$ cat src/rtl/mandelbrot_pixel_seq.sv
// Per-pixel sequencer for the Mandelbrot core: nibble-serial constant load, start strobe, escape counting.
// Optional cumulative ITER-cycle counter enabled by defining MANDEL_SEQ_PERF_EN.
module mandelbrot_pixel_seq #(
   parameter int ITER_W   = 8,
   parameter int MAX_ITER = 255
) (
   input  logic              clk,
   input  logic              rst_n,
   input  logic              req_valid,
   output logic              req_ready,
   input  logic [31:0]       req_cr,
   input  logic [31:0]       req_ci,
   output logic              res_valid,
   input  logic              res_ready,
   output logic [ITER_W-1:0] res_iter,
   output logic              res_escaped,
   output logic              acc_start,
   output logic [3:0]        acc_cr_nib,
   output logic [3:0]        acc_ci_nib,
   input  logic              acc_unbounded,
   output logic              busy,
   output logic [31:0]       perf_cycles
);

   localparam logic [ITER_W-1:0] MAX_ITER_C = ITER_W'(MAX_ITER);
   localparam logic [ITER_W-1:0] ONE_C      = ITER_W'(1);

   typedef enum logic [2:0] {
      S_IDLE  = 3'd0,
      S_LOAD  = 3'd1,
      S_START = 3'd2,
      S_SKIP  = 3'd3,
      S_ITER  = 3'd4,
      S_DONE  = 3'd5
   } state_t;

   state_t            state_r, state_s;
   logic [2:0]        k_r, k_s;
   logic [31:0]       cr_sh_r, cr_sh_s;
   logic [31:0]       ci_sh_r, ci_sh_s;
   logic [ITER_W-1:0] n_r, n_s;
   logic [ITER_W-1:0] res_iter_r, res_iter_s;
   logic              res_esc_r, res_esc_s;
   logic              req_ready_r, req_ready_s;
   logic              res_valid_r, res_valid_s;
   logic              busy_r, busy_s;
   logic              start_r, start_s;
   logic [3:0]        cr_nib_r, cr_nib_s;
   logic [3:0]        ci_nib_r, ci_nib_s;

   // Next-state and next-output logic; every output is computed for the state about to be entered.
   always_comb begin
      state_s    = state_r;
      k_s        = k_r;
      cr_sh_s    = cr_sh_r;
      ci_sh_s    = ci_sh_r;
      n_s        = n_r;
      res_iter_s = res_iter_r;
      res_esc_s  = res_esc_r;
      start_s    = 1'b0;
      cr_nib_s   = 4'h0;
      ci_nib_s   = 4'h0;
      case (state_r)
         S_IDLE: begin
            if (req_valid && req_ready_r) begin
               state_s  = S_LOAD;
               k_s      = 3'd0;
               cr_nib_s = req_cr[3:0];
               ci_nib_s = req_ci[3:0];
               cr_sh_s  = {4'h0, req_cr[31:4]};
               ci_sh_s  = {4'h0, req_ci[31:4]};
            end else begin
               state_s = S_IDLE;
            end
         end
         S_LOAD: begin
            // START must follow the eighth nibble directly, otherwise the core shifts once too often.
            if (k_r == 3'd7) begin
               state_s = S_START;
               start_s = 1'b1;
            end else begin
               k_s      = k_r + 3'd1;
               cr_nib_s = cr_sh_r[3:0];
               ci_nib_s = ci_sh_r[3:0];
               cr_sh_s  = {4'h0, cr_sh_r[31:4]};
               ci_sh_s  = {4'h0, ci_sh_r[31:4]};
            end
         end
         S_START: begin
            state_s = S_SKIP;
         end
         S_SKIP: begin
            // acc_unbounded still reflects the previous pixel here.
            n_s     = {ITER_W{1'b0}};
            state_s = S_ITER;
         end
         S_ITER: begin
            if (acc_unbounded) begin
               res_iter_s = n_r;
               res_esc_s  = 1'b1;
               state_s    = S_DONE;
            end else if ((n_r + ONE_C) == MAX_ITER_C) begin
               res_iter_s = MAX_ITER_C;
               res_esc_s  = 1'b0;
               state_s    = S_DONE;
            end else begin
               n_s = n_r + ONE_C;
            end
         end
         S_DONE: begin
            if (res_valid_r && res_ready) begin
               state_s = S_IDLE;
            end else begin
               state_s = S_DONE;
            end
         end
         default: begin
            state_s = S_IDLE;
         end
      endcase
      req_ready_s = (state_s == S_IDLE);
      res_valid_s = (state_s == S_DONE);
      busy_s      = (state_s != S_IDLE);
   end

   // State, datapath and output registers.
   always_ff @(posedge clk or negedge rst_n) begin
      if (!rst_n) begin
         state_r     <= S_IDLE;
         k_r         <= 3'd0;
         cr_sh_r     <= 32'd0;
         ci_sh_r     <= 32'd0;
         n_r         <= {ITER_W{1'b0}};
         res_iter_r  <= {ITER_W{1'b0}};
         res_esc_r   <= 1'b0;
         req_ready_r <= 1'b1;
         res_valid_r <= 1'b0;
         busy_r      <= 1'b0;
         start_r     <= 1'b0;
         cr_nib_r    <= 4'h0;
         ci_nib_r    <= 4'h0;
      end else begin
         state_r     <= state_s;
         k_r         <= k_s;
         cr_sh_r     <= cr_sh_s;
         ci_sh_r     <= ci_sh_s;
         n_r         <= n_s;
         res_iter_r  <= res_iter_s;
         res_esc_r   <= res_esc_s;
         req_ready_r <= req_ready_s;
         res_valid_r <= res_valid_s;
         busy_r      <= busy_s;
         start_r     <= start_s;
         cr_nib_r    <= cr_nib_s;
         ci_nib_r    <= ci_nib_s;
      end
   end

`ifdef MANDEL_SEQ_PERF_EN
   logic [31:0] perf_r;

   // Free-running count of ITER cycles, wraps naturally, cleared only by reset.
   always_ff @(posedge clk or negedge rst_n) begin
      if (!rst_n) begin
         perf_r <= 32'd0;
      end else if (state_r == S_ITER) begin
         perf_r <= perf_r + 32'd1;
      end else begin
         perf_r <= perf_r;
      end
   end

   assign perf_cycles = perf_r;
`else
   assign perf_cycles = 32'd0;
`endif

   assign req_ready   = req_ready_r;
   assign res_valid   = res_valid_r;
   assign res_iter    = res_iter_r;
   assign res_escaped = res_esc_r;
   assign acc_start   = start_r;
   assign acc_cr_nib  = cr_nib_r;
   assign acc_ci_nib  = ci_nib_r;
   assign busy        = busy_r;

endmodule

$ cat config.mk
export PLATFORM = ihp-sg13g2
export DESIGN_NAME = mandelbrot_pixel_seq
export DESIGN_NICKNAME = d
export VERILOG_FILES = /design/src/rtl/mandelbrot_pixel_seq.sv
export SDC_FILE = /design/constraint.sdc
export NUM_CORES = 1
export LEC_CHECK = 0
export BUFFER_PORTS_ARGS = -buffer_cell sg13g2_buf_4
export CAP_MARGIN = 5
export CORE_ASPECT_RATIO = 1.25
export CORE_MARGIN = 30
export CORE_UTILIZATION = 40
export CTS_BUF_LIST = sg13g2_buf_8
export DETAILED_ROUTE_END_ITERATION = 8
export PLACE_DENSITY = 0.64
export SLEW_MARGIN = 10
export SYNTH_ARGS = -nofsm -noshare
export SYNTH_HDL_FRONTEND = slang
export SYNTH_SLANG_ARGS = --single-unit
$ cat constraint.sdc
create_clock -name clk -period 1.26 [get_ports clk]
set_clock_uncertainty 0.1 [all_clocks]
set_input_delay 0.126 -clock clk [delete_from_list [all_inputs] [get_ports clk]]
set_output_delay 0.126 -clock clk [all_outputs]
set_load 0.005 [all_outputs]
# ---- Word level (Yosys, flattened, before mapping)
# Index checks and enable logic that the tools add are counted.
dict set report op_classes {
  addsub 2
  eq_ne 12
  muxes 30
  reduce_logical 11
}
# operator count
set ops {}
lappend ops {{2-to-1 mux 32 bit} 4}
lappend ops {{case mux 32 bit (2 select lines)} 2}
lappend ops {{2-to-1 mux 8 bit} 4}
lappend ops {{2-to-1 mux 3 bit} 6}
lappend ops {{case mux 3 bit (6 select lines)} 1}
lappend ops {{2-to-1 mux 4 bit} 4}
lappend ops {{case mux 4 bit (2 select lines)} 2}
lappend ops {{case mux 8 bit (2 select lines)} 1}
lappend ops {{== test 3 bit, second input constant} 4}
lappend ops {{adder 8 x 1 -> 8 bit, second input constant} 1}
lappend ops {{== test 8 bit, second input constant} 1}
lappend ops {{inequality test 2 bit, second input constant} 4}
lappend ops {{== test 3 x 2 -> 1 bit, second input constant} 2}
lappend ops {{zero test 3 bit} 2}
lappend ops {{case mux 3 bit (2 select lines)} 1}
lappend ops {{AND reduction 3 bit} 2}
lappend ops {{nonzero test 2 bit} 3}
lappend ops {{2-to-1 mux 1 bit} 5}
lappend ops {{adder 3 x 1 -> 3 bit, second input constant} 1}
lappend ops {{== test 3 x 1 -> 1 bit, second input constant} 1}
lappend ops {{nonzero test 3 bit} 1}
lappend ops {{logical AND 1 bit} 2}
lappend ops {{AND reduction 2 bit} 1}
dict set report totals {
  ff_bits 99
  elab_cells 68
}

# ---- Depth between registers and ports, before layout
# Gate-level depths: netlist of run 1.
dict set report logic_depth {
  depth_word 6
  depth_mapped 9
}

# ---- Least setup slack after synthesis of run 1
# Ideal clock, no wire load.
dict set report synth_path {
  path_type {register to register}
  from {reg state_r[0]}
  to {reg cr_sh_r[23]}
  t_arrival_ns 1.067
  slack_ns -0.029
  path_stages_with_launch 10
  cell_sequence {dfrbpq_1 > buf_8 > nor3_2 > and3_1 > buf_8 > or2_2 > buf_8 > buf_16 > buf_16 > mux2_1}
}
dict set report synth_via {
  elab_chain_len 3
}
# element line_no
set synth_lines {}
lappend synth_lines {{start: declaration} 37} ;# state_t state_r, state_s;
lappend synth_lines {{start signal: assignment} 143} ;# state_r <= state_s;
lappend synth_lines {{== test 3 x 1 -> 1 bit / zero test 3 bit (equally long branches)} 63} ;# case (state_r)
lappend synth_lines {{inequality test 2 bit (no line) / nonzero test 2 bit (equally long branches)} n/a}
lappend synth_lines {{AND reduction 3 bit (no line)} n/a}
lappend synth_lines {{end signal: assignment} 145} ;# cr_sh_r <= cr_sh_s;
lappend synth_lines {{end: declaration} 39} ;# logic [31:0] cr_sh_r, cr_sh_s;
# Parallel ways exist; a longest one is shown, timed or not.
# A chain may end at the register's enable or synchronous reset.

# ---- Worst setup path in the final report of run 1
dict set report layout_path {
  from {reg n_r[7]}
  to {reg n_r[1]}
}
dict set report layout_via {
  elab_chain_len 4
}
# element line_no
set layout_lines {}
lappend layout_lines {{start: declaration} 41} ;# logic [ITER_W-1:0] n_r, n_s;
lappend layout_lines {{start signal: assignment} 133} ;# n_r <= {ITER_W{1'b0}};
lappend layout_lines {{start signal: assignment} 147} ;# n_r <= n_s;
lappend layout_lines {{adder 8 x 1 -> 8 bit} 102} ;# end else if ((n_r + ONE_C) == MAX_ITER_C) begin
lappend layout_lines {{== test 8 bit} 102}
lappend layout_lines {{inequality test 2 bit (no line)} n/a}
lappend layout_lines {{AND reduction 3 bit (no line)} n/a}
# No other way between the ends.

==> impl_metrics.json, run 1 <==
{
  "vias_per_cell": 5.654,
  "maxSlewViolCount": 0,
  "drive_above_1_share": 0.2681,
  "hold_viol_final": 0,
  "initialDrtViolationCount": 76,
  "drc": 0,
  "critPathArrivalTime_ns": 1.22,
  "r2r-end": "n_r[1]",
  "nFillCells": 1116,
  "synth_cell_type_count": 30,
  "p_leak_nw": 694.5,
  "antenna_found_initial": 0,
  "cts.sinks": 91,
  "dpl.hpwl_um": 13900,
  "die_x_um": 188.3,
  "fp.dieArea_um2": 41490,
  "seq_area_frac_synth": 0.5418,
  "drt_pass1_iterations": 4,
  "cp_max_fo": 4,
  "grt_start_max_net_pins": 17,
  "hp-class": "primary input to async pin",
  "vias": 3121,
  "syn-cell-area_um2": 8228,
  "power.total_mw": 12.47,
  "cts_tree": "done",
  "grt_overflow": 0,
  "maxCapViolations": 0,
  "floorplan.initialDensity": 0.4059,
  "fin_crit_ns": 1.209,
  "numCtsBuffers": 17,
  "core_um2": 20270,
  "register_area_um2": 4462,
  "grt_pass1_wl_um": 25270,
  "regToRegStartpoint": "n_r[7]",
  "end_kind": "flip-flop",
  "routed-wl-metal4_um": 224,
  "clk_latency_ns": 0.22,
  "rows": 42,
  "drt-total-wl_um": 16940,
  "synth.avg_cell_area_um2": 20.83,
  "finalCritPeriodShare": 0.9596,
  "drv_fanout": 1,
  "root_buffer": "buf_8",
  "portBuffers": 89,
  "htree_levels": 4,
  "setup_viol": 0,
  "holdWs_ns": 0.02494,
  "finalNetCount": 618,
  "routedWlPerCell_um": 30.68,
  "syn_inst": 395,
  "multi_input_area_um2": 3055,
  "clockBufferDepth": 2,
  "first_global_vias": 3563,
  "grtUsageTotal": 0.05486,
  "wl_metal2_um": 8452,
  "ys_ff_latch": 91,
  "cts.clk_slew.worst_paths_ns": 0.03,
  "cp_data_required_time_ns": 1.27,
  "wl_metal3_um": 8258,
  "max_freq_mhz": 827.1,
  "maxSlewHeadroom": 0.9082,
  "outcome": "finished, violations left",
  "yosysWarnings": 1,
  "num_tap_cells": 0,
  "ios": 122,
  "peakVddDrop_mv": 12.48,
  "antenna_left": 0,
  "violations": "fanout limit",
  "crit_type": "flip-flop to flip-flop",
  "worst_pin_slew_ns": 0.2303,
  "antenna_cells": 0,
  "area_delta_synth_final_pct": 26.59,
  "start_kind": "flip-flop",
  "dieHeight_um": 220.4,
  "cellPowerDensity_nw_per_um2": 1197,
  "r2r_cells": 5,
  "ff2ff_setup_slack_ns": 0.05,
  "place.gp.congestion": 0.5896
}
==> synth_stat cells <==
cell type,number,share of area
a21o_1,11,0.017
a21oi_1,2,0.0022
a221oi_1,4,0.0071
a22oi_1,11,0.015
and2_1,12,0.013
and3_1,2,0.0031
and4_1,6,0.011
buf_1,41,0.036
buf_16,2,0.011
buf_2,5,0.0055
buf_8,7,0.020
dfrbpq_1,91,0.54
inv_1,29,0.019
mux2_1,96,0.21
nand2_1,16,0.014
nand2b_1,1,0.0011
nand3_1,10,0.011
nand3b_1,1,0.0015
nand4_1,4,0.0053
nor2_1,5,0.0044
nor2b_1,3,0.0033
nor3_1,3,0.0033
nor3_2,1,0.0020
nor4_1,4,0.0053
o21ai_1,17,0.019
or2_2,1,0.0013
or3_1,6,0.0093
or4_1,2,0.0035
tielo,1,0.00088
xnor2_1,1,0.0018
==> area by class of cell <==
type	count	share of cell area
Inverter	29	0.01515
Tie cell	32	0.02230
Sequential cell	91	0.4283
Timing Repair Buffer	159	0.1998
Clock inverter	5	0.002613
Multi-Input combinational cell	219	0.2933
Clock buffer	17	0.03849
==> per-stage QoR <==
step	util	setup TNS, ns	area [um^2]	setup WS, ns	std cells
CTS	0.5087	0	10310	0.02515	552
floorplan	-	0	8457	0.003435	426
global placement	0.4811	0	9752	0.05228	522
finish	0.5139	0	10420	0.05089	552
global route	0.5139	-0.06234	10420	-0.03249	552
detailed placement	0.4811	0	9752	0.03318	522
==> registers in the layout (all words and copies together), names as in the netlist <==
signal / flops
ci_sh_r: 28
acc_cr_nib: 4
req_ready: 1
acc_start: 1
res_valid: 1
k_r: 3
busy: 1
res_escaped: 1
state_r: 3
acc_ci_nib: 4
n_r: 8
cr_sh_r: 28
res_iter: 8
==> layer usage <==
| metal | GRT usage | up-vias | share of wire |
|---|---|---|---|
| Metal5 | 0 | - | 0 |
| Metal4 | 0 | 0 | 0.013 |
| Metal3 | 0.09688 | 36 | 0.49 |
| Metal2 | 0.1255 | 1381 | 0.50 |
| Metal1 | - | 1704 | - |
==> power breakdown <==
part | switching (mW) | internal [mW] | total, mW
sequential | 0.471 | 5.83 | 6.30
combinational | 1.57 | 2.89 | 4.46
clock | 0.717 | 0.994 | 1.71
==> how the worst max path moves through the flow <==
stage,startpoint,to,slack (ns),cells after the start
2_1_floorplan,state_r[0],cr_sh_r[23],0.003,9
3_3_place_gp,state_r[2],acc_cr_nib[3],0.05,6
3_5_place_dp,state_r[2],acc_cr_nib[2],0.03,6
4_1_cts,state_r[2],acc_cr_nib[2],0.03,6
5_1_grt,n_r[4],n_r[1],-0.03,5
6_report,n_r[7],n_r[1],0.05,5
==> repair_timing <==
action	4_1_cts	5_1_grt
setup endpoints to repair	0	47
endpoints found under the hold margin	8	0
setup buffers	0	0
gates resized for setup	0	20
hold buffers	8	0
==> cell usage in the layout, fill, tap and decap left out, drive strengths merged, types with 3 or more instances in the layout <==
cell type / instances
and2: 12
buf: 168
and4: 6
a21o: 11
a221oi: 4
nor2b: 3
nand2: 16
dlygate4sd3: 8
o21ai: 17
or3: 6
mux2: 96
nor3: 4
dfrbpq: 91
a22oi: 11
nor4: 4
nand3: 10
inv: 34
tielo: 32
nand4: 4
nor2: 5
==> cells by family after synthesis <==
kind of cell	after synthesis	share of synthesized area
buffers and inverters	84	0.09196
AOI/OAI and AO/OA	45	0.05949
and+or+nand+nor	77	0.09240
muxes	96	0.2117
DFF	91	0.5418
other	1	0.0008821
xor gates and xnor gates	1	0.001764
==> worst max-delay path, cell delays in order, from the launching register on <==
cell and delay, ns:
dfrbpq_1 0.21, and4_1 0.20, nand4_1 0.15, buf_1 0.14
a221oi_1 0.17, or3_1 0.12
(Power assumes the default switching activity.)
==> run 2: changes to the inputs <==
Settings changed: BUFFER_PORTS_ARGS -buffer_cell sg13g2_buf_4 to not set, DONT_BUFFER_PORTS set to 1, PLACE_DENSITY 0.64 to 0.56.
==> run 2 against run 1 <==
The flow finishes with violations (hold timing, fanout limit). Sequential cell count did not move. Maximum frequency rose by 1.9%. Core utilization shrank 4.6 points. Die area is the same. Setup slack improved by 0.023 ns. Sequential power increased by 0.6%. Sequential share of layout area is 4.2 points higher. Clock power hardly changed. Via count fell by 5.2%. First-iteration DRC count increased by 80%. Routed wire length fell by 3.6%. Final cell count is 13% lower. Largest power group unchanged.
==> impl_metrics.json, run 2 (synthesis gave the netlist of run 1 again) <==
{
  "finalNetCount": 547,
  "finalCritPeriodShare": 0.9416,
  "ff2ff_setup_slack_ns": 0.07,
  "start_kind": "flip-flop",
  "die_x_um": 188.3,
  "cts.clk_slew.worst_paths_ns": 0.03,
  "clockBufferDepth": 2,
  "vias_per_cell": 6.152,
  "cts_tree": "done",
  "area_delta_synth_final_pct": 15.17,
  "num_tap_cells": 0,
  "holdWs_ns": -0.08760,
  "routedWlPerCell_um": 33.93,
  "initialDrtViolationCount": 137,
  "drt_pass1_iterations": 4,
  "regToRegStartpoint": "state_r[1]",
  "violations": "hold timing, fanout limit",
  "dpl.hpwl_um": 12340,
  "crit_chain": "nor3_2 > and3_1 > or2_2 > buf_2 > mux2_1",
  "critPathArrivalTime_ns": 1.19,
  "place.gp.congestion": 0.5593,
  "vias": 2959,
  "tns_ns": 0,
  "p_leak_nw": 743.4,
  "drt-total-wl_um": 16320,
  "core_um2": 20270,
  "worst_pin_slew_ns": 0.3115,
  "critPathMaxStageDelay_ns": 0.20,
  "hold_viol_final": 91,
  "fp.dieArea_um2": 41490,
  "dieHeight_um": 220.4,
  "grtUsageTotal": 0.05270,
  "crit_type": "flip-flop to flip-flop",
  "crit_start": "state_r[1]",
  "drc": 0,
  "final_cell_mix": "mux2_1 (96), dfrbpq_1 (89), dlygate4sd3_1 (40), inv_1 (34), tielo (32)",
  "rsz0062_at_grt": "no",
  "rows": 42,
  "antenna_found_initial": 0,
  "ios": 122,
  "numCtsBuffers": 17,
  "outcome": "finished, violations left",
  "antenna_cells": 0,
  "clk_latency_ns": 0.23,
  "floorplan.initialDensity": 0.4059,
  "cp_max_fo": 8,
  "largestRegisters": "ci_sh_r (28), cr_sh_r (28)",
  "max_freq_mhz": 842.9,
  "setup_viol": 0,
  "htree_levels": 4,
  "root_buffer": "buf_8",
  "cp_data_required_time_ns": 1.27,
  "maxCapViolations": 0,
  "maxSlewViolCount": 0,
  "peakVddDrop_mv": 13.61,
  "slowest_stage": "dfrbpq_2",
  "cts.sinks": 91,
  "grt_overflow": 0,
  "drv_fanout": 1,
  "grt_pass1_wl_um": 23530,
  "grt_start_max_net_pins": 92,
  "end_kind": "flip-flop",
  "cellPowerDensity_nw_per_um2": 1266,
  "fin_crit_ns": 1.186,
  "hp-class": "primary input to async pin",
  "maxSlewHeadroom": 0.8758,
  "drive_above_1_share": 0.09771,
  "portBuffers": 0,
  "antenna_left": 0,
  "power.total_mw": 12.00,
  "first_global_vias": 3141,
  "layout_commonest_cell": "mux2_1"
}
[run 2: critical path, delay by kind of cell (launching register included)]
kind	cells	cell delay [ns]
simple gates	3	0.41
flops	1	0.20
mux	1	0.19
buf+inv	1	0.17
[run 2: power breakdown]
| group | total, mW | switching, mW | internal [mW] |
|---|---|---|---|
| Sequential | 6.34 | 0.502 | 5.83 |
| Clock | 1.71 | 0.718 | 0.994 |
| Combinational | 3.95 | 1.40 | 2.56 |
[run 2: metrics by stage]
stage	instances	hold WS (ns)	util	worst slack, ns	instance area (um^2)
after CTS	463	-0.03571	0.4555	0.02294	9233
after global placement	411	0.1274	0.4101	0.02991	8314
after global routing	481	-0.04099	0.4675	0.007046	9477
after detailed placement	411	0.1291	0.4101	0.01636	8314
after floorplan	426	0.1216	-	0.003435	8457
final	481	-0.08760	0.4675	0.07364	9477
[run 2: layout make-up]
| class | instances | area, um^2 |
|---|---|---|
| Timing Repair Buffer | 88 | 1183 |
| Sequential cell | 91 | 4462 |
| Inverter | 29 | 157.9 |
| Clock buffer | 17 | 401.0 |
| Fill cell | 1140 | 10790 |
| Multi-Input combinational cell | 219 | 3014 |
| Tie cell | 32 | 232.2 |
| Clock inverter | 5 | 27.22 |
[run 2: timing repair]
item                                    in CTS  in global routing
endpoints found under the setup margin       3                 50
pin swaps                                    0                  5
resized for setup                            1                  9
hold endpoints to repair                    74                 37
setup buffers                                0                  8
hold buffers                                30                 10
gates cloned                                 0                  0
[run 2: path summary, 6_finish.rpt]
path / endpoint / cells past startpoint
max in group asynchronous: acc_ci_nib[3] / 0
worst min register to register: cr_sh_r[26] / 2
worst max register to register: ci_sh_r[4] / 5
worst min-delay path: cr_sh_r[24] / 0
min in group clk: cr_sh_r[18] / 2
worst max-delay path: ci_sh_r[4] / 5
[run 2: metal layers]
layer / part of all wire / vias up / wire length, um / global-route usage
Metal5: 0.0015 / - / 24 / 0
Metal4: 0.015 / 8 / 243 / 0
Metal3: 0.49 / 43 / 8044 / 0.09252
Metal2: 0.49 / 1349 / 8005 / 0.1213
Metal1: - / 1559 / - / -
==> run 3: changes to the inputs <==
Settings changed: PLACE_DENSITY 0.56 to 0.54.
Clock period 1.26 ns to 1.19 ns, I/O delays scaled along.
==> run 3 against run 2 <==
The flow finishes with violations (fanout limit). Largest power group unchanged. Non-clock buffer count increased by 41. Sequential power up 5.5%. Combinational power up 23%. Sequential cell count unchanged.
==> impl_metrics.json, run 3 (synthesis gave the netlist of run 1 again) <==
{
  "cp_data_required_time_ns": 1.20,
  "maxCapViolations": 0,
  "die_x_um": 188.3,
  "antenna_found_initial": 0,
  "drc": 0,
  "drt_pass1_iterations": 4,
  "area_delta_synth_final_pct": 24.54,
  "setup_viol": 0,
  "fin_crit_ns": 1.145,
  "drv_fanout": 5,
  "grtUsageTotal": 0.05341,
  "antenna_left": 0,
  "maxSlewViolCount": 0,
  "cp_max_fo": 5,
  "crit_type": "flip-flop to flip-flop",
  "ios": 122,
  "fp.dieArea_um2": 41490,
  "cts_tree": "done",
  "max_freq_mhz": 873.2,
  "antenna_cells": 0,
  "vias": 3128,
  "drive_above_1_share": 0.1130,
  "routed-wl-metal4_um": 169,
  "grt_overflow": 0,
  "p_leak_nw": 715.9,
  "finalNetCount": 588,
  "core_um2": 20270,
  "first_global_vias": 3404,
  "grt_pass1_wl_um": 24390,
  "cts.sinks": 91,
  "cts.clk_slew.worst_paths_ns": 0.03,
  "outcome": "finished, violations left",
  "vias_per_cell": 5.992,
  "dpl.hpwl_um": 12430,
  "register_area_um2": 4467,
  "end_kind": "flip-flop",
  "place.gp.congestion": 0.5531,
  "clk_latency_ns": 0.23,
  "final_area_um2": 10250,
  "num_tap_cells": 0,
  "grt_start_max_net_pins": 92,
  "worst_pin_slew_ns": 0.5373,
  "multi_input_area_um2": 3014,
  "crit_buf_inv": 2,
  "floorplan.initialDensity": 0.4059,
  "hp-class": "primary input to flip-flop",
  "critPathArrivalTime_ns": 1.16,
  "place_area_um2": 8502,
  "crit_chain": "nor3_2 > and3_1 > or2_2 > buf_8 > buf_2 > mux2_1",
  "rsz0062_at_grt": "yes",
  "critPathMaxStageDelay_ns": 0.20,
  "portBuffers": 0,
  "maxSlewHeadroom": 0.7857,
  "wl_metal3_um": 8261,
  "path_delay_family": "simple AND/OR/NAND/NOR gates",
  "peakVddDrop_mv": 9.303,
  "final_cell_mix": "mux2_1 (96), dfrbpq_1 (86), dlygate4sd3_1 (62), inv_1 (34), buf_1 (34)",
  "root_buffer": "buf_8",
  "routedWlPerCell_um": 32.16,
  "finalCritPeriodShare": 0.9624,
  "htree_levels": 4,
  "dieHeight_um": 220.4,
  "initialDrtViolationCount": 80,
  "slowest_stage": "dfrbpq_2",
  "wl_metal2_um": 8354,
  "final_cells": 522,
  "nFillCells": 1077,
  "numCtsBuffers": 17,
  "cellPowerDensity_nw_per_um2": 1307,
  "rows": 42,
  "hold_viol_final": 0,
  "drt-total-wl_um": 16790,
  "layout_commonest_cell": "mux2_1",
  "start_kind": "flip-flop",
  "largestRegisters": "ci_sh_r (28), cr_sh_r (28)",
  "clockBufferDepth": 2,
  "dp.cells": 426,
  "violations": "fanout limit"
}
==> run 3: cell count changes in the layout (fill, tap and decap cells not counted), sizes merged <==
cell         change
buf             +19
dlygate4sd3     +22
==> run 3: layer usage <==
metal   vias to the layer above  share of wire  track usage
Metal5                        -              0            0
Metal4                        0          0.010            0
Metal3                       48           0.49      0.09515
Metal2                     1435           0.50       0.1210
Metal1                     1645              -            -
==> run 3: what timing repair did <==
action / CTS / global route
resized for setup: 6 / 15
hold buffers: 58 / 6
pin swaps: 2 / 6
cloned: 0 / 0
setup endpoints to repair: 20 / 75
setup buffers: 0 / 10
hold endpoints to repair: 120 / 35
==> run 3: final cells by class <==
| type | instances | share of cell area |
|---|---|---|
| Sequential cell | 91 | 0.4359 |
| Inverter | 29 | 0.01540 |
| Clock buffer | 17 | 0.03913 |
| Tie cell | 32 | 0.02266 |
| Timing Repair Buffer | 129 | 0.1902 |
| Clock inverter | 5 | 0.002656 |
| Multi-Input combinational cell | 219 | 0.2941 |
==> run 3: through the flow <==
stage                     hold WS, ns  TNS, ns  total power, mW  utilization  setup WS, ns
after detailed placement       0.1217  -0.2346            11.05       0.4194      -0.03881
after global routing         0.003799   -1.305            14.08       0.5056      -0.04174
after floorplan                0.1146  -0.6902            10.16            -      -0.06250
final                         0.01165        0            13.39       0.5056       0.04478
after CTS                    -0.06714        0            13.08       0.4882    0.00006251
after global placement         0.1198  -0.1657            10.97       0.4194      -0.02691
==> run 3: where the power goes <==
part           switching (mW)  internal [mW]
Sequential              0.511           6.18
Combinational            1.65           3.22
Clock                   0.771           1.05
==> run 3: final timing paths <==
kind,start,to,slack [ns],cells past startpoint
setup reg to reg,state_r[0],ci_sh_r[16],0.04,6
hold / removal,req_ci[18],ci_sh_r[14],0.01,2
hold reg to reg,cr_sh_r[27],cr_sh_r[27],0.20,2
setup / recovery,state_r[0],ci_sh_r[16],0.04,6
max in group asynchronous,rst_n,ci_sh_r[17],0.16,3
min in group asynchronous,rst_n,n_r[6],0.02,1
==> run 3: worst register-to-register path: cells and delay by family, from the launching register on <==
kind          cells  stage delay, ns
mux               1            0.15
buf+inv           2            0.19
flops             1            0.20
simple gates      3            0.38
